Note: the PDK is modified. The flow below ran on IHP SG13G2 with a modified .lib file, in which the cells' delays, pin capacitances and power were randomly rescaled. The results are therefore not those of the original IHP SG13G2. The other PDK files (.lef, .gds, wire RC) are unchanged.

==> config.mk <==
export PLATFORM = ihp-sg13g2
export DESIGN_NAME = pipe_hazard_ctrl
export DESIGN_NICKNAME = d
export VERILOG_FILES = /design/src/rtl/pipe_hazard_ctrl.sv
export SDC_FILE = /design/constraint.sdc
export NUM_CORES = 1
export LEC_CHECK = 0
export ABC_CLOCK_PERIOD_IN_PS = 1500
export BUFFER_PORTS_ARGS = -buffer_cell sg13g2_buf_2
export CORE_ASPECT_RATIO = 1.25
export CORE_MARGIN = 20
export CORE_UTILIZATION = 34
export CTS_CLUSTER_DIAMETER = 150
export DETAILED_ROUTE_END_ITERATION = 6
export LIB_FILES = /design/modified/sg13g2_stdcell_typ_1p20V_25C.lib
export MAX_ROUTING_LAYER = Metal4
export SLEW_MARGIN = 20
export SYNTH_ARGS = -nofsm -noshare
export SYNTH_HDL_FRONTEND = slang
export SYNTH_SLANG_ARGS = --single-unit
==> constraint.sdc <==
create_clock -name clk -period 1.5 [get_ports clk]
set_input_delay 0.3 -clock clk [delete_from_list [all_inputs] [get_ports clk]]
set_output_delay 0.3 -clock clk [all_outputs]
set_load 0.05 [all_outputs]
==> src/rtl/pipe_hazard_ctrl.sv <==
// pipe_hazard_ctrl: central hazard controller for the five-stage MIPS pipeline.
//
// Purpose:
//   Drives enables/flushes for PC and the IF/ID, ID/EX, EX/MEM and MEM/WB
//   registers. Handles data-memory freezes, taken-branch flushes and load-use
//   stalls (in that priority), and registers the forwarding selects that ride
//   into EX with each instruction.
//
// Ports:
//   clk, reset                 clock, synchronous active-high reset
//   id_rs, id_rt, id_uses_rt   source fields of the instruction in ID
//   ex_dest, ex_reg_write,
//   ex_mem_read                destination info of the instruction in EX
//   mem_dest, mem_reg_write    destination info of the instruction in MEM
//   branch_taken               branch resolved taken in EX (held while frozen)
//   dmem_wait                  data memory not ready this cycle
//   pc_en .. memwb_en          register enables (combinational)
//   ifid_flush, idex_flush     bubble inserts (combinational)
//   fwd_a, fwd_b               registered forwarding selects:
//                              00 regfile, 01 MEM/WB, 10 EX/MEM
//   state                      00 RUN, 01 LSTALL, 10 FREEZE (previous cycle)
//   timeout_err                sticky freeze-timeout flag
//   stat_stall/flush/freeze    saturating event counters (HAZ_STATS_EN only)
//
// Optional feature macro: HAZ_STATS_EN adds the statistics counters.

module pipe_hazard_ctrl #(
  parameter int REG_AW         = 5,
  parameter int FREEZE_TIMEOUT = 64,
  parameter int CNT_W          = 16
) (
  input  logic              clk,
  input  logic              reset,
  input  logic [REG_AW-1:0] id_rs,
  input  logic [REG_AW-1:0] id_rt,
  input  logic              id_uses_rt,
  input  logic [REG_AW-1:0] ex_dest,
  input  logic              ex_reg_write,
  input  logic              ex_mem_read,
  input  logic [REG_AW-1:0] mem_dest,
  input  logic              mem_reg_write,
  input  logic              branch_taken,
  input  logic              dmem_wait,
  output logic              pc_en,
  output logic              ifid_en,
  output logic              idex_en,
  output logic              exmem_en,
  output logic              memwb_en,
  output logic              ifid_flush,
  output logic              idex_flush,
  output logic [1:0]        fwd_a,
  output logic [1:0]        fwd_b,
  output logic [1:0]        state,
`ifdef HAZ_STATS_EN
  output logic [CNT_W-1:0]  stat_stall,
  output logic [CNT_W-1:0]  stat_flush,
  output logic [CNT_W-1:0]  stat_freeze,
`endif
  output logic              timeout_err
);

  typedef enum logic [1:0] {RUN = 2'b00, LSTALL = 2'b01, FREEZE = 2'b10} state_e;

  localparam int FCW = $clog2(FREEZE_TIMEOUT + 1);

  state_e           state_q, state_d;
  logic [1:0]       fwd_a_q, fwd_b_q, fwd_a_d, fwd_b_d;
  logic [FCW-1:0]   fcnt_q, fcnt_d;
  logic             terr_q;
  logic             freeze_c, flush_c, lu_hit, stall_c;

  // Forwarding select for one source operand; EX/MEM match beats MEM/WB.
  function automatic logic [1:0] fwd_sel(input logic [REG_AW-1:0] src);
    if (ex_reg_write && ex_dest != '0 && ex_dest == src)        return 2'b10;
    else if (mem_reg_write && mem_dest != '0 && mem_dest == src) return 2'b01;
    else                                                         return 2'b00;
  endfunction

  always_comb begin
    freeze_c = dmem_wait;
    flush_c  = !dmem_wait && branch_taken;
    lu_hit   = ex_mem_read && ex_dest != '0 &&
               (ex_dest == id_rs || (id_uses_rt && ex_dest == id_rt));
    stall_c  = !freeze_c && !flush_c && lu_hit;
  end

  // Control outputs. Reset holds every register and bubbles IF/ID and ID/EX.
  always_comb begin
    pc_en = 1'b1; ifid_en = 1'b1; idex_en = 1'b1; exmem_en = 1'b1; memwb_en = 1'b1;
    ifid_flush = 1'b0; idex_flush = 1'b0;
    if (reset) begin
      {pc_en, ifid_en, idex_en, exmem_en, memwb_en} = '0;
      ifid_flush = 1'b1; idex_flush = 1'b1;
    end else if (freeze_c) begin
      {pc_en, ifid_en, idex_en, exmem_en, memwb_en} = '0;
    end else if (flush_c) begin
      ifid_flush = 1'b1; idex_flush = 1'b1;
    end else if (stall_c) begin
      pc_en = 1'b0; ifid_en = 1'b0; idex_flush = 1'b1;
    end
  end

  always_comb begin
    if (freeze_c)     state_d = FREEZE;
    else if (stall_c) state_d = LSTALL;
    else              state_d = RUN;

    // Selects follow ID/EX: cleared by a bubble, held while ID/EX is held.
    fwd_a_d = fwd_a_q;
    fwd_b_d = fwd_b_q;
    if (idex_flush) begin
      fwd_a_d = 2'b00;
      fwd_b_d = 2'b00;
    end else if (idex_en) begin
      fwd_a_d = fwd_sel(id_rs);
      fwd_b_d = id_uses_rt ? fwd_sel(id_rt) : 2'b00;
    end

    fcnt_d = '0;
    if (freeze_c)
      fcnt_d = (fcnt_q == FCW'(FREEZE_TIMEOUT)) ? fcnt_q : fcnt_q + FCW'(1);
  end

  always_ff @(posedge clk) begin
    if (reset) begin
      state_q <= RUN;
      fwd_a_q <= 2'b00;
      fwd_b_q <= 2'b00;
      fcnt_q  <= '0;
      terr_q  <= 1'b0;
    end else begin
      state_q <= state_d;
      fwd_a_q <= fwd_a_d;
      fwd_b_q <= fwd_b_d;
      fcnt_q  <= fcnt_d;
      if (fcnt_d == FCW'(FREEZE_TIMEOUT)) terr_q <= 1'b1;
    end
  end

  assign fwd_a       = fwd_a_q;
  assign fwd_b       = fwd_b_q;
  assign state       = state_q;
  assign timeout_err = terr_q;

`ifdef HAZ_STATS_EN
  logic [CNT_W-1:0] st_stall_q, st_flush_q, st_freeze_q;

  always_ff @(posedge clk) begin
    if (reset) begin
      st_stall_q  <= '0;
      st_flush_q  <= '0;
      st_freeze_q <= '0;
    end else begin
      if (stall_c  && st_stall_q  != '1) st_stall_q  <= st_stall_q  + CNT_W'(1);
      if (flush_c  && st_flush_q  != '1) st_flush_q  <= st_flush_q  + CNT_W'(1);
      if (freeze_c && st_freeze_q != '1) st_freeze_q <= st_freeze_q + CNT_W'(1);
    end
  end

  assign stat_stall  = st_stall_q;
  assign stat_flush  = st_flush_q;
  assign stat_freeze = st_freeze_q;
`endif

endmodule

==> ihp-sg13g2_excerpts/config.mk <==
# From ihp-sg13g2/config.mk (excerpt)
# A value set with ?= is a default, which the design's own settings replace.
export DONT_USE_CELLS += \
sg13g2_lgcp_1 \
sg13g2_sighold \
sg13g2_slgcp_1 \
sg13g2_dfrbp_2
export CORE_MARGIN ?= 17.5
export PLACE_DENSITY ?= 0.65
export MIN_ROUTING_LAYER    ?= Metal2
export MAX_ROUTING_LAYER    ?= Metal5
==> ihp-sg13g2_excerpts/tech.lef <==
# From ihp-sg13g2/lef/sg13g2_tech.lef (excerpt)
LAYER Metal2
  TYPE ROUTING ;
  DIRECTION VERTICAL ;
  PITCH 0.48 ;
  WIDTH 0.20 ;
END Metal2
LAYER Metal3
  TYPE ROUTING ;
  DIRECTION HORIZONTAL ;
  PITCH 0.42 ;
  WIDTH 0.20 ;
END Metal3
LAYER Metal4
  TYPE ROUTING ;
  DIRECTION VERTICAL ;
  PITCH 0.48 ;
  WIDTH 0.20 ;
END Metal4
LAYER Metal5
  TYPE ROUTING ;
  DIRECTION HORIZONTAL ;
  PITCH 0.42 ;
  WIDTH 0.20 ;
END Metal5
# From ihp-sg13g2/lef/sg13g2_stdcell.lef (excerpt)
SITE CoreSite
  CLASS CORE ;
  SIZE 0.48 BY 3.78 ;
END CoreSite
==> ihp-sg13g2_excerpts/setRC.tcl <==
# From ihp-sg13g2/setRC.tcl (excerpt)
# Resistance in kohm and capacitance in pF, per um of wire. Final timing uses extracted values instead.
set_layer_rc -layer Metal2 -resistance 2.53519E-03 -capacitance 1.69121E-04
set_layer_rc -layer Metal3 -resistance 1.54329E-03 -capacitance 1.82832E-04
set_layer_rc -layer Metal4 -resistance 6.31424E-04 -capacitance 1.66454E-04
set_layer_rc -layer Metal5 -resistance 6.84051E-04 -capacitance 8.57431E-05
set_wire_rc -signal -resistance 2.07259E-03 -capacitance 1.73072E-04
set_wire_rc -clock -resistance 2.48603E-03 -capacitance 1.44812E-04
==> ihp-sg13g2_excerpts/modified/cells.lib <==
/* modified .lib (not the original values) */
/* Excerpt of the modified library that the flow read. It holds, for a selection of cell families,
   the type with the most total area after synthesis (run 1). It also covers part of the worst setup
   path after synthesis (run 1). Some of that path's arcs have their delay table, with only the
   index points near the path's slews and loads. The other tables are samples, cut to their first
   index points. Everything else is left out. */
/* /design/modified/sg13g2_stdcell_typ_1p20V_25C.lib (modified) */
library (sg13g2_stdcell_typ_1p20V_25C) {
  delay_model : table_lookup;
  capacitive_load_unit (1,pf);
  leakage_power_unit : "1pW";
  time_unit : "1ns";
  voltage_unit : "1V";
  input_threshold_pct_fall : 50;
  input_threshold_pct_rise : 50;
  nom_voltage : 1.2;
  output_threshold_pct_fall : 50;
  output_threshold_pct_rise : 50;
  slew_lower_threshold_pct_fall : 20;
  slew_lower_threshold_pct_rise : 20;
  slew_upper_threshold_pct_fall : 80;
  slew_upper_threshold_pct_rise : 80;
  power_lut_template (POWER_7x7ds1) {
    variable_1 : input_transition_time;
    variable_2 : total_output_net_capacitance;
  }
  lu_table_template (TIMING_DELAY_7x7ds1) {
    variable_1 : input_net_transition;
    variable_2 : total_output_net_capacitance;
  }
  power_lut_template (passive_POWER_7x1ds1) {
    variable_1 : input_transition_time;
  }
  cell (sg13g2_a21oi_1) {
    area : 9.072;
    cell_leakage_power : 81.2787;
    pin (Y) {
      direction : "output";
      function : "!((A1*A2)+B1)";
      max_capacitance : 0.3;
      timing () {
        related_pin : "A1";
        timing_sense : negative_unate;
        timing_type : combinational;
        cell_rise (TIMING_DELAY_7x7ds1) {
          index_1 ("0.0186, 0.0966");
          index_2 ("0.001, 0.0234");
          values ( \
            "0.0445647, 0.169768", \
            "0.0690154, 0.200604" \
          );
        }
      }
    }
    pin (A1) {
      direction : "input";
      capacitance : 0.00310434;
    }
    pin (A2) {
      direction : "input";
      capacitance : 0.00314097;
    }
    pin (B1) {
      direction : "input";
      capacitance : 0.00296464;
    }
  }
  cell (sg13g2_and3_1) {
    area : 12.7008;
    cell_leakage_power : 87.9972;
    pin (X) {
      direction : "output";
      function : "(A*B*C)";
      max_capacitance : 0.3;
      timing () {
        related_pin : "A";
        timing_sense : positive_unate;
        timing_type : combinational;
        cell_rise (TIMING_DELAY_7x7ds1) {
          index_1 ("0.0186, 0.0966, 0.174");
          index_2 ("0.001, 0.0234");
          values ( \
            "0.100688, 0.185369", \
            "0.136304, 0.221556", \
            "0.162231, 0.249202" \
          );
        }
      }
    }
    pin (A) {
      direction : "input";
      capacitance : 0.00256108;
    }
    pin (B) {
      direction : "input";
      capacitance : 0.00253955;
    }
    pin (C) {
      direction : "input";
      capacitance : 0.0025477;
    }
  }
  cell (sg13g2_buf_1) {
    area : 7.2576;
    cell_leakage_power : 101.492;
    pin (X) {
      direction : "output";
      function : "A";
      max_capacitance : 0.3;
      timing () {
        related_pin : "A";
        timing_sense : positive_unate;
        timing_type : combinational;
        cell_rise (TIMING_DELAY_7x7ds1) {
          index_1 ("0.6408, 1.263");
          index_2 ("0.039, 0.0648, 0.108");
          values ( \
            "0.403121, 0.501819, 0.666848", \
            "0.49432, 0.59223, 0.757482" \
          );
        }
      }
    }
    pin (A) {
      direction : "input";
      capacitance : 0.00291977;
    }
  }
  cell (sg13g2_dfrbpq_1) {
    area : 48.9888;
    cell_leakage_power : 428.833;
    pin (Q) {
      direction : "output";
      function : "IQ";
      max_capacitance : 0.3;
      timing () {
        related_pin : "CLK";
        timing_sense : non_unate;
        timing_type : rising_edge;
        cell_rise (TIMING_DELAY_7x7ds1) {
          index_1 ("0.0186, 0.0966, 0.174");
          index_2 ("0.001, 0.0234, 0.039");
          values ( \
            "0.176633, 0.250358, 0.299305", \
            "0.219088, 0.293463, 0.342541", \
            "0.248094, 0.322332, 0.371398" \
          );
        }
      }
    }
    pin (CLK) {
      direction : "input";
      capacitance : 0.00315744;
      internal_power () {
        rise_power (passive_POWER_7x1ds1) {
          index_1 ("0.0186, 0.0966, 0.174");
          values ( \
            "0.015576, 0.0150313, 0.0150685" \
          );
        }
      }
    }
    pin (D) {
      direction : "input";
      capacitance : 0.00161837;
    }
    pin (RESET_B) {
      direction : "input";
      capacitance : 0.00579879;
    }
    ff (IQ,IQN) {
      clear : "RESET_B'";
      clocked_on : "CLK";
      next_state : "D";
    }
  }
  cell (sg13g2_inv_1) {
    area : 5.4432;
    cell_leakage_power : 59.223;
    pin (Y) {
      direction : "output";
      function : "!(A)";
      max_capacitance : 0.3;
      timing () {
        related_pin : "A";
        timing_sense : negative_unate;
        timing_type : combinational;
        cell_rise (TIMING_DELAY_7x7ds1) {
          index_1 ("0.0186, 0.0966");
          index_2 ("0.001, 0.0234");
          values ( \
            "0.0222099, 0.0916887", \
            "0.0430201, 0.137569" \
          );
        }
      }
    }
    pin (A) {
      direction : "input";
      capacitance : 0.00389973;
    }
  }
  cell (sg13g2_nand2_1) {
    area : 7.2576;
    pin (Y) {
      direction : "output";
      function : "!(A*B)";
      max_capacitance : 0.3;
      timing () {
        related_pin : "B";
        timing_sense : negative_unate;
        timing_type : combinational;
        cell_fall (TIMING_DELAY_7x7ds1) {
          index_1 ("0.0966, 0.174, 0.3294");
          index_2 ("0.001, 0.0234");
          values ( \
            "0.0973019, 0.269048", \
            "0.120573, 0.320065", \
            "0.150503, 0.403565" \
          );
        }
      }
    }
    pin (A) {
      direction : "input";
      capacitance : 0.00334768;
    }
    pin (B) {
      direction : "input";
      capacitance : 0.00345462;
    }
  }
  cell (sg13g2_nand3_1) {
    area : 9.072;
    cell_leakage_power : 37.4895;
    pin (Y) {
      direction : "output";
      function : "!(A*B*C)";
      max_capacitance : 0.3;
      timing () {
        related_pin : "B";
        timing_sense : negative_unate;
        timing_type : combinational;
        cell_rise (TIMING_DELAY_7x7ds1) {
          index_1 ("0.0186, 0.0966, 0.174");
          index_2 ("0.001, 0.0234");
          values ( \
            "0.0481456, 0.151745", \
            "0.0929866, 0.222369", \
            "0.117572, 0.27939" \
          );
        }
      }
    }
    pin (A) {
      direction : "input";
      capacitance : 0.00334053;
    }
    pin (B) {
      direction : "input";
      capacitance : 0.00349101;
    }
    pin (C) {
      direction : "input";
      capacitance : 0.00345584;
    }
  }
  cell (sg13g2_nor2_1) {
    area : 7.2576;
    cell_leakage_power : 67.9973;
    pin (Y) {
      direction : "output";
      function : "!(A+B)";
      max_capacitance : 0.3;
      timing () {
        related_pin : "B";
        timing_sense : negative_unate;
        timing_type : combinational;
        cell_rise (TIMING_DELAY_7x7ds1) {
          index_1 ("0.0186, 0.0966");
          index_2 ("0.0234, 0.039, 0.0648");
          values ( \
            "0.246789, 0.379226, 0.597089", \
            "0.298686, 0.43127, 0.649972" \
          );
        }
      }
      internal_power () {
        related_pin : "B";
        rise_power (POWER_7x7ds1) {
          index_1 ("0.0186, 0.0966");
          index_2 ("0.001, 0.0234");
          values ( \
            "0.00212556, 0.00252312", \
            "0.00204618, 0.0022821" \
          );
        }
      }
    }
    pin (A) {
      direction : "input";
      capacitance : 0.00340556;
    }
    pin (B) {
      direction : "input";
      capacitance : 0.00326935;
    }
  }
  cell (sg13g2_o21ai_1) {
    area : 9.072;
    cell_leakage_power : 91.1808;
    pin (Y) {
      direction : "output";
      function : "!((A1+A2)*B1)";
      max_capacitance : 0.3;
      timing () {
        related_pin : "A1";
        timing_sense : negative_unate;
        timing_type : combinational;
        cell_rise (TIMING_DELAY_7x7ds1) {
          index_1 ("0.0186, 0.0966");
          index_2 ("0.001, 0.0234, 0.039");
          values ( \
            "0.0695152, 0.232572, 0.344223", \
            "0.0991622, 0.266273, 0.378219" \
          );
        }
      }
    }
    pin (A1) {
      direction : "input";
      capacitance : 0.00482132;
    }
    pin (A2) {
      direction : "input";
      capacitance : 0.00477706;
    }
    pin (B1) {
      direction : "input";
      capacitance : 0.00458977;
    }
  }
  cell (sg13g2_or2_1) {
    area : 9.072;
    cell_leakage_power : 65.4901;
    pin (X) {
      direction : "output";
      function : "(A+B)";
      max_capacitance : 0.3;
      timing () {
        related_pin : "A";
        timing_sense : positive_unate;
        timing_type : combinational;
        cell_rise (TIMING_DELAY_7x7ds1) {
          index_1 ("0.0186, 0.0966");
          index_2 ("0.001, 0.0234");
          values ( \
            "0.0918777, 0.199416", \
            "0.152455, 0.260846" \
          );
        }
      }
    }
    pin (A) {
      direction : "input";
      capacitance : 0.00320937;
    }
    pin (B) {
      direction : "input";
      capacitance : 0.00298626;
    }
  }
  cell (sg13g2_tiehi) {
    area : 7.2576;
    cell_leakage_power : 47.6142;
    pin (L_HI) {
      direction : "output";
      function : "1";
    }
  }
  cell (sg13g2_xor2_1) {
    area : 14.5152;
    cell_leakage_power : 138.613;
    pin (X) {
      direction : "output";
      function : "(A^B)";
      max_capacitance : 0.3;
      timing () {
        related_pin : "A";
        timing_sense : non_unate;
        timing_type : combinational;
        cell_rise (TIMING_DELAY_7x7ds1) {
          index_1 ("0.0186, 0.0966, 0.174");
          index_2 ("0.001, 0.0234");
          values ( \
            "0.0581389, 0.18876", \
            "0.0864662, 0.221529", \
            "0.103801, 0.249114" \
          );
        }
      }
      internal_power () {
        related_pin : "B";
        rise_power (POWER_7x7ds1) {
          index_1 ("0.0186, 0.0966, 0.174");
          index_2 ("0.001, 0.0234, 0.039");
          values ( \
            "0.0101675, 0.00956842, 0.00925869", \
            "0.00917041, 0.00909098, 0.00889086", \
            "0.0089477, 0.00897801, 0.00883114" \
          );
        }
      }
    }
    pin (A) {
      direction : "input";
      capacitance : 0.00568782;
    }
    pin (B) {
      direction : "input";
      capacitance : 0.00508425;
    }
  }
}
# results with the modified .lib
=== Cells and area after synthesis (run 1), for the excerpt's cell types ===
{| class="wikitable"
|+ Instances and area
! cell !! number !! area of all instances (um2)
|-
| dfrbpq_1 || 14 || 685.8
|-
| xor2_1 || 19 || 275.8
|-
| nor2_1 || 15 || 108.9
|-
| nand3_1 || 6 || 54.4
|-
| inv_1 || 9 || 49.0
|-
| a21oi_1 || 5 || 45.4
|-
| nand2_1 || 6 || 43.5
|-
| o21ai_1 || 4 || 36.3
|-
| buf_1 || 3 || 21.8
|-
| and3_1 || 1 || 12.7
|-
| or2_1 || 1 || 9.1
|-
| tiehi || 1 || 7.3
|-
| other types (13) || 28 || 350.1
|-
| all cells || 112 || 1700.1
|}

=== Cell delays on the worst setup path before layout (run 1) ===
OpenSTA, ideal clock, no wires.

* Kind: input port to output port
* Arrival at the input port: 0.3000 ns

{| class="wikitable"
|+ Arc by arc
! cell !! arc !! transitions !! input transition (ns) !! fanout !! load capacitance (pF) !! cell delay (ns) !! arrival at the output (ns)
|-
| nor4_2 || A -> Y || fall -> rise || 0.0000 || 2 || 0.0068 || 0.2055 || 0.5055
|-
| nand2_1 || B -> Y || rise -> fall || 0.1739 || 1 || 0.0034 || 0.1416 || 0.6472
|-
| nand3_1 || B -> Y || fall -> rise || 0.0821 || 3 || 0.0117 || 0.1444 || 0.7915
|-
| nor2_1 || B -> Y || rise -> fall || 0.1207 || 1 || 0.0032 || 0.0807 || 0.8722
|-
| nor2_1 || B -> Y || fall -> rise || 0.0620 || 2 || 0.0530 || 0.5263 || 1.3985
|-
| buf_1 || A -> X || rise -> rise || 0.6538 || 1 || 0.0500 || 0.4471 || 1.8456
|}

* Arrival time: 1.8456 ns
* Required time: 1.2000 ns
* Slack: -0.6456 ns

# results with the modified .lib
==> impl_metrics.py, run 1 <==
metrics = {
    "clock_network": {
        "h-tree-depth": 1,
        "cts_tree": "built",
        "ctsHoldBuffers": 0,
        "cts.clk_slew.worst_paths_ns": 0.07,
        "clockBufferDepth": 2,
        "cts_inserted_buffers": 3,
        "clockRootBuffer": "buf_4",
        "insertion_delay_ns": 0.26,
        "cts.sinks": 14,
    },
    "drt": {
        "vias": 991,
        "via_per_inst": 5.13,
        "drt_pre_antenna_iters": 4,
        "wire_per_inst_um": 22.5,
        "finalWirelength_mm": 4.34,
        "drtIter0Drc": 30,
        "drc": 0,
        "detail-route-antenna-nets": 0,
    },
    "placed_design": {
        "place_hpwl_mm": 3.60,
        "place_worst_setup_slack_ns": -0.243,
        "port_buffers": 41,
        "gp_congestion": 0.741,
    },
    "layout": {
        "diodes": 0,
        "final_cell_mix": "35 x buf_2, 27 x buf_1, 19 x xor2_1",
        "drive_gt1_share_pct": 26.4,
        "nNetsFinal": 223,
        "mostFrequentLayoutCell": "buf_2",
        "fillers": 307,
        "syn_to_final_growth_pct": 46.3,
    },
    "sta": {
        "fmax_ghz": 0.563,
        "post-route-period-util_pct": 118,
        "worst_slew_pin_slew_ns": 0.319,
        "period_needed_ns": 1.78,
        "fin_setup_tns_ns": -0.783,
        "rsz0062_at_grt": "yes",
        "fin_ws_ns": -0.277,
        "fin_skew_ns": 0.00182,
        "drv_slew": 0,
        "final-setup-viol-count": 3,
        "drv_fanout": 0,
        "slew_headroom_pct": 87.3,
        "hold_viol_final": 0,
    },
    "worst_setup_path": {
        "cp-start-kind": "input port",
        "crit_fanout": 3,
        "max_stage_delay_ns": 0.27,
        "path_cells": "buf_8 > nor4_2 > nand2_1 > nand3_1 > nor2_1 > nor2_2 > buf_8",
        "cp-end-kind": "primary output",
        "crit_type": "in2out",
        "critPathRequiredTime_ns": 1.20,
        "critical-path-slowest-cell": "nor4_2",
        "cp.arrival_ns": 1.48,
        "crit_top_cell": "buf_8",
    },
    "synth": {
        "yosys-top-cells-area": "dfrbpq_1 40%, xor2_1 16%, nor2_1 6.4%",
        "synth_area_leader_cell": "dfrbpq_1",
        "synth_seq_cells": 14,
        "synth-seq-area-share_pct": 40.3,
        "ys_types": 25,
        "synth_top_area_share_pct": 40.3,
        "syn_area_sq_um": 1700,
        "synth_warnings": 1,
        "syn-instance-count": 112,
        "syn_avg_cell_area_sq_um": 15.2,
    },
    "power": {
        "vdd.ir_drop.worst_mv": 2.11,
        "power.total_uw": 1090,
        "powerDensity_nw_per_um2": 436,
        "leakage_uw": 0.124,
    },
    "worst_hold_path": {
        "hold_class": "in2reg",
    },
    "floorplanning": {
        "num_io_pins": 42,
        "die_x_um": 103,
        "initial_utilization_pct": 35.8,
        "core_area_sq_um": 4750,
        "num_rows": 20,
        "die_area_sq_um": 12300,
        "taps": 0,
        "die_h_um": 119,
    },
    "run_status": {
        "violations": "negative setup slack",
        "status": "finished with violations",
    },
    "grt": {
        "grt_pass1_wl_mm": 6.62,
        "grt_overflow": 0,
        "grt_use_total_pct": 7.00,
        "grt_max_degree": 8,
        "antenna_found_initial": 0,
        "grt_pass1_vias": 1018,
    },
    "run": {
        "max_cap_viol_count": 0,
    },
}
[cell type report]
type | instances | area, sq um | share of cell area, %
Multi-Input combinational cell | 84 | 925 | 37.2
Sequential cell | 14 | 686 | 27.6
Timing Repair Buffer | 69 | 682 | 27.4
Tie cell | 14 | 102 | 4.08
Inverter | 9 | 49.0 | 1.97
Clock buffer | 3 | 43.5 | 1.75
[metrics by stage]
step / area, sq um / hold slack, ns / util, % / instances
6_report: 2490 / 0.246 / 52.3 / 193
3_5_place_dp: 2320 / 0.355 / 48.7 / 187
4_1_cts: 2470 / 0.246 / 52.0 / 191
2_1_floorplan: 1810 / 0.344 / - / 125
3_3_place_gp: 2320 / 0.340 / 48.7 / 187
5_1_grt: 2490 / 0.254 / 52.3 / 193
[Yosys cell counts]
cell type and n:
and2_1 1, nand4_1 3, xnor2_1 7, nand3_1 6, and3_1 1, buf_4 1
a21oi_1 5, buf_1 3, nor3_1 3, tiehi 1, and2_2 1, o21ai_1 4
xor2_1 19, a22oi_1 1, nor4_2 1, or2_1 1, nand2_1 6, nand3b_1 1
nor4_1 3, dfrbpq_1 14, inv_1 9, nand2b_1 2, nor2b_1 1, nor2_1 15
nor3_2 3
[kinds of logic after synthesis]
group | synth area share, %
buffers and inverters | 5.02
XOR/XNOR | 22.2
flip-flops | 40.3
other | 0.427
AND/OR/NAND/NOR | 26.6
AO/OA/AOI/OAI | 5.44
[flip-flops by register name, summed over array words and instances, names as in the netlist]
name and flops:
fwd_b 2, timeout_err 1, state 2, fwd_a 2, fcnt_q 7
[per-layer routing]
metal | up-vias | track usage, % | share of wire [%] | routed length [um]
Metal5 | - | - | 0 | 0
Metal4 | 0 | 0.525 | 4.2 | 181
Metal3 | 24 | 6.49 | 36 | 1580
Metal2 | 440 | 14.2 | 59 | 2580
Metal1 | 527 | - | - | -
[worst paths after layout]
path,start,endpoint,slack [ns],depth (start not counted)
worst min register to register,timeout_err$_SDFFE_PP0P_,timeout_err$_SDFFE_PP0P_,0.38,2
worst max register to register,fcnt_q[2]$_SDFF_PP0_,timeout_err$_SDFFE_PP0P_,0.20,5
worst max-delay path,ex_dest[1],pc_en,-0.28,7
worst min-delay path,reset,timeout_err$_SDFFE_PP0P_,0.25,2
[worst max-delay path: cells and delay by family]
kind,cells,cell delay [ns]
buffers and inverters,2,0.28
AND/OR/NAND/NOR,5,0.88
[repair_timing]
item / in CTS / in global routing
setup buffers: 1 / 3
cloned: 0 / 0
pin swaps: 6 / 3
endpoints found under the hold margin: 0 / 0
resized for setup: 9 / 0
endpoints found under the setup margin: 3 / 5
[report_power, final]
group | switching, uW | internal, uW | total [uW]
Sequential | 1.82 | 711 | 713
Combinational | 91.7 | 103 | 194
Clock | 80.4 | 98.2 | 179
Power figures use the tool's default switching activity.
==> inputs of run 2 (changes only) <==
==> constraint.sdc (replaced) <==
create_clock -name clk -period 1.5 [get_ports clk]
set_input_delay 0.3 -clock clk [delete_from_list [all_inputs] [get_ports clk]]
set_output_delay 0.3 -clock clk [all_outputs]
set_load 0.01 [all_outputs]
# results with the modified .lib
==> impl_metrics.py, run 2 (synthesized netlist as in run 1, its figures left out) <==
metrics = {
    "run_status": {
        "status": "finished with violations",
        "violations": "negative setup slack",
    },
    "clock_network": {
        "insertion_delay_ns": 0.26,
        "cts_inserted_buffers": 3,
        "cts.sinks": 14,
        "cts_tree": "built",
        "clockRootBuffer": "buf_4",
        "clockBufferDepth": 2,
        "ctsHoldBuffers": 0,
        "cts.clk_slew.worst_paths_ns": 0.07,
        "h-tree-depth": 1,
    },
    "worst_setup_path": {
        "r2r-start": "fcnt_q[0]$_SDFF_PP0_",
        "crit_fanout": 3,
        "cp.arrival_ns": 1.32,
        "crit_path_start": "ex_dest[4]",
        "critPathRequiredTime_ns": 1.20,
        "r2r_end": "timeout_err$_SDFFE_PP0P_",
        "cp-start-kind": "input port",
        "critPathCapture": "pc_en",
        "reg2reg_depth": 5,
        "cp-end-kind": "primary output",
        "ff2ff_setup_slack_ns": 0.10,
        "crit_type": "in2out",
    },
    "sta": {
        "fin_skew_ns": 0.00235,
        "hold_viol_final": 0,
        "period_needed_ns": 1.62,
        "slew_headroom_pct": 85.0,
        "rsz0062_at_grt": "yes",
        "drv_slew": 0,
        "post-route-period-util_pct": 108,
        "final-setup-viol-count": 3,
        "fmax_ghz": 0.618,
        "worst_slew_pin_slew_ns": 0.375,
        "drv_fanout": 0,
        "fin_ws_ns": -0.117,
        "whs_ns": 0.247,
    },
    "floorplanning": {
        "num_io_pins": 42,
        "taps": 0,
        "num_rows": 20,
        "die_area_sq_um": 12300,
        "die_x_um": 103,
        "die_h_um": 119,
        "core_area_sq_um": 4750,
        "initial_utilization_pct": 35.8,
    },
    "placed_design": {
        "place_hpwl_mm": 3.51,
        "dp_cells": 187,
        "port_buffers": 41,
        "gp_congestion": 0.726,
        "place_worst_setup_slack_ns": -0.173,
    },
    "drt": {
        "finalWirelength_mm": 4.00,
        "via_per_inst": 4.76,
        "vias": 918,
        "drc": 0,
        "detail-route-antenna-nets": 0,
        "wire_per_inst_um": 20.7,
        "drtIter0Drc": 25,
        "drt_pre_antenna_iters": 4,
    },
    "grt": {
        "antenna_found_initial": 0,
        "grt_overflow": 0,
        "grt_pass1_vias": 1000,
        "grt_max_degree": 8,
        "grt_pass1_wl_mm": 6.18,
        "grt_use_total_pct": 6.51,
    },
    "power": {
        "vdd.ir_drop.worst_mv": 1.02,
        "power.total_uw": 1060,
        "powerDensity_nw_per_um2": 429,
        "leakage_uw": 0.126,
    },
    "worst_hold_path": {
        "hold_class": "in2reg",
        "hold_depth": 2,
    },
    "layout": {
        "largest_reg_flops": 7,
        "top_register": "fcnt_q",
        "syn_to_final_growth_pct": 45.1,
        "drive_gt1_share_pct": 25.9,
        "finalNonFillerCells": 193,
        "mostFrequentLayoutCell": "buf_2",
        "nNetsFinal": 223,
        "diodes": 0,
        "final_cell_mix": "38 x buf_2, 28 x buf_1, 19 x xor2_1",
    },
    "run": {
        "max_cap_viol_count": 0,
    },
}
run 2: cell count changes in the layout (fill, tap and decap cells not counted):
| cell | before | now |
|---|---|---|
| buf_1 | 27 | 28 |
| buf_2 | 35 | 38 |
| buf_4 | 5 | 3 |
| buf_16 | 1 | 2 |
| buf_8 | 4 | 1 |
run 2: worst min path at each step:
stage	from	slack (ns)	endpoint
4_1_cts	reset	0.25	timeout_err$_SDFFE_PP0P_
3_5_place_dp	timeout_err$_SDFFE_PP0P_	0.35	timeout_err$_SDFFE_PP0P_
5_1_grt	reset	0.26	timeout_err$_SDFFE_PP0P_
3_3_place_gp	timeout_err$_SDFFE_PP0P_	0.34	timeout_err$_SDFFE_PP0P_
2_1_floorplan	fcnt_q[1]$_SDFF_PP0_	0.34	fcnt_q[1]$_SDFF_PP0_
6_report	reset	0.25	timeout_err$_SDFFE_PP0P_
run 2: timing repair:
item	4_1_cts	5_1_grt
setup buffers	2	1
pin swaps	6	7
resized for setup	4	1
setup endpoints to repair	3	4
run 2: power breakdown:
group	internal, uW	total, uW	switching [uW]
logic	98.5	167	68.0
clock network	98.2	179	80.4
registers	711	713	1.82
total	908	1060	150
run 2: critical path, stage by stage:
cell and delay [ns]:
buf_8 0.09, nor4_2 0.23, nand2_1 0.16, nand3_1 0.17, nor2_1 0.11, nor2_2 0.11, buf_2 0.15
run 2: per-stage QoR:
stage | utilization (%) | instance area, sq um | setup TNS (ns)
2_1_floorplan | - | 1800 | 0
3_3_place_gp | 48.7 | 2320 | -0.363
3_5_place_dp | 48.7 | 2320 | -0.556
4_1_cts | 51.3 | 2440 | -0.331
5_1_grt | 51.9 | 2470 | -0.557
6_report | 51.9 | 2470 | -0.261
run 2: layout make-up:
cell class | count | area, sq um
sequential | 14 | 686
clock buffer | 3 | 43.5
multi-input combinational | 84 | 925
tie | 14 | 102
inverter | 9 | 49.0
fill | 297 | 2290
timing repair buffer | 69 | 662
run 2: per-layer routing:
metal | vias up | part of all wire (%) | GRT usage, % | wire, um
Metal5 | - | 0 | - | 0
Metal4 | 0 | 1.9 | 0 | 78
Metal3 | 14 | 39 | 6.31 | 1550
Metal2 | 374 | 59 | 13.3 | 2370
Metal1 | 530 | - | - | -
==> inputs of run 3 (changes only) <==
--- a/config.mk
+++ b/config.mk
@@ -14,6 +14,7 @@
 export DETAILED_ROUTE_END_ITERATION = 6
 export LIB_FILES = /design/modified/sg13g2_stdcell_typ_1p20V_25C.lib
 export MAX_ROUTING_LAYER = Metal4
+export PLACE_DENSITY = 0.54
 export SLEW_MARGIN = 20
 export SYNTH_ARGS = -nofsm -noshare
 export SYNTH_HDL_FRONTEND = slang
# results with the modified .lib
==> impl_metrics.py, run 3 (synthesized netlist as in run 1, its figures left out) <==
metrics = {
    "worst_setup_path": {
        "critPathRequiredTime_ns": 1.20,
        "max_stage_delay_ns": 0.25,
        "crit_type": "in2out",
        "critical-path-slowest-cell": "nor4_2",
        "cp-start-kind": "input port",
        "crit_fanout": 3,
        "path_cells": "buf_16 > nor4_2 > nand2_1 > nand3_1 > buf_1 > o21ai_1 > buf_2",
        "cp.arrival_ns": 1.37,
        "cp-end-kind": "primary output",
    },
    "floorplanning": {
        "die_h_um": 119,
        "initial_utilization_pct": 35.8,
        "num_rows": 20,
        "die_x_um": 103,
        "taps": 0,
        "num_io_pins": 42,
        "core_area_sq_um": 4750,
        "die_area_sq_um": 12300,
    },
    "sta": {
        "fin_setup_tns_ns": -0.496,
        "whs_ns": 0.246,
        "fmax_ghz": 0.600,
        "fin_ws_ns": -0.168,
        "post-route-period-util_pct": 111,
        "final-setup-viol-count": 4,
        "fin_skew_ns": 0.00355,
        "slew_headroom_pct": 84.3,
        "worst_slew_pin_slew_ns": 0.395,
        "period_needed_ns": 1.67,
        "drv_slew": 0,
        "drv_fanout": 0,
        "hold_viol_final": 0,
        "rsz0062_at_grt": "yes",
    },
    "power": {
        "seq_power_share_pct": 67.4,
        "p_sw_share_pct": 14.4,
        "power_switching_uw": 152,
        "power.total_uw": 1060,
        "p_comb_share_pct": 15.6,
        "leakage_uw": 0.128,
        "vdd.ir_drop.worst_mv": 1.78,
        "internal-power_uw": 905,
        "powerDensity_nw_per_um2": 433,
        "p_clk_share_pct": 17.0,
    },
    "grt": {
        "grt_use_total_pct": 6.79,
        "grt_pass1_vias": 1038,
        "grt_pass1_wl_mm": 6.47,
        "grt_max_degree": 9,
        "antenna_found_initial": 0,
        "grt_overflow": 0,
    },
    "placed_design": {
        "port_buffers": 41,
        "gp_congestion": 0.734,
        "placed_area_sq_um": 2260,
        "place_hpwl_mm": 3.46,
    },
    "run": {
        "max_cap_viol_count": 0,
    },
    "worst_hold_path": {
        "hold_class": "in2reg",
    },
    "layout": {
        "final_area_sq_um": 2440,
        "diodes": 0,
        "nNetsFinal": 218,
        "mostFrequentLayoutCell": "buf_2",
        "largest_reg_flops": 7,
        "final_cell_mix": "40 x buf_2, 21 x buf_1, 19 x xor2_1",
        "top_register": "fcnt_q",
        "syn_to_final_growth_pct": 43.6,
        "drive_gt1_share_pct": 28.2,
    },
    "drt": {
        "wire_per_inst_um": 21.8,
        "vias": 972,
        "drtIter0Drc": 53,
        "drt_pre_antenna_iters": 4,
        "finalWirelength_mm": 4.10,
        "via_per_inst": 5.17,
        "detail-route-antenna-nets": 0,
        "drc": 0,
    },
    "run_status": {
        "violations": "negative setup slack",
        "status": "finished with violations",
    },
    "clock_network": {
        "clockRootBuffer": "buf_4",
        "ctsHoldBuffers": 0,
        "cts.clk_slew.worst_paths_ns": 0.07,
        "cts_inserted_buffers": 3,
        "h-tree-depth": 1,
        "insertion_delay_ns": 0.26,
        "cts.sinks": 14,
        "clockBufferDepth": 2,
        "cts_tree": "built",
    },
}
run 3: cell count changes in the layout (fill, tap and decap cells not counted), sizes merged:
| cell | previous run | this run |
|---|---|---|
| buf | 72 | 67 |
run 3: repair_timing:
item | 4_1_cts | 5_1_grt
setup buffers | 8 | 0
pin swaps | 6 | 6
gates cloned | 0 | 0
gates resized for setup | 4 | 4
setup endpoints to repair | 3 | 5
run 3: metrics by stage:
step	worst slack, ns	util (%)	cells
2_1_floorplan	0.0246	-	125
5_1_grt	-0.279	51.4	188
3_3_place_gp	-0.158	47.5	179
4_1_cts	-0.161	51.0	190
3_5_place_dp	-0.208	47.5	179
6_report	-0.168	51.4	188
run 3: metal layers:
metal	GRT usage, %	wire length [um]	vias up
Metal1	-	-	516
Metal2	12.0	1990	429
Metal3	7.90	1950	27
Metal4	0	159	0
Metal5	-	0	-
run 3: final timing paths:
path / to / from / slack [ns] / cells past startpoint
worst max register to register: fcnt_q[6]$_SDFF_PP0_ / fcnt_q[0]$_SDFF_PP0_ / 0.18 / 5
worst max-delay path: idex_flush / ex_dest[0] / -0.17 / 7
worst min-delay path: timeout_err$_SDFFE_PP0P_ / reset / 0.25 / 2
worst min register to register: fwd_b[1]$_SDFFE_PP0P_ / fwd_b[1]$_SDFFE_PP0P_ / 0.37 / 2
run 3: area by class of cell:
| cell class | count | area [sq um] |
|---|---|---|
| fill | 292 | 2310 |
| multi-input combinational | 84 | 933 |
| sequential | 14 | 686 |
| timing repair buffer | 64 | 630 |
| tie | 14 | 102 |
| inverter | 9 | 49.0 |
| clock buffer | 3 | 43.5 |
run 3: worst max-delay path: cells and delay by family:
| kind | cells | cell delay (ns) |
|---|---|---|
| compound gates | 1 | 0.10 |
| buf+inv | 3 | 0.39 |
| simple gates | 3 | 0.58 |
run 3: power by group through the flow:
stage	combinational [uW]	sequential (uW)	clock [uW]
finish	165	713	180
global route	176	711	199
CTS	161	712	186
detailed placement	146	727	0
global placement	144	727	0
floorplan	72.8	727	0
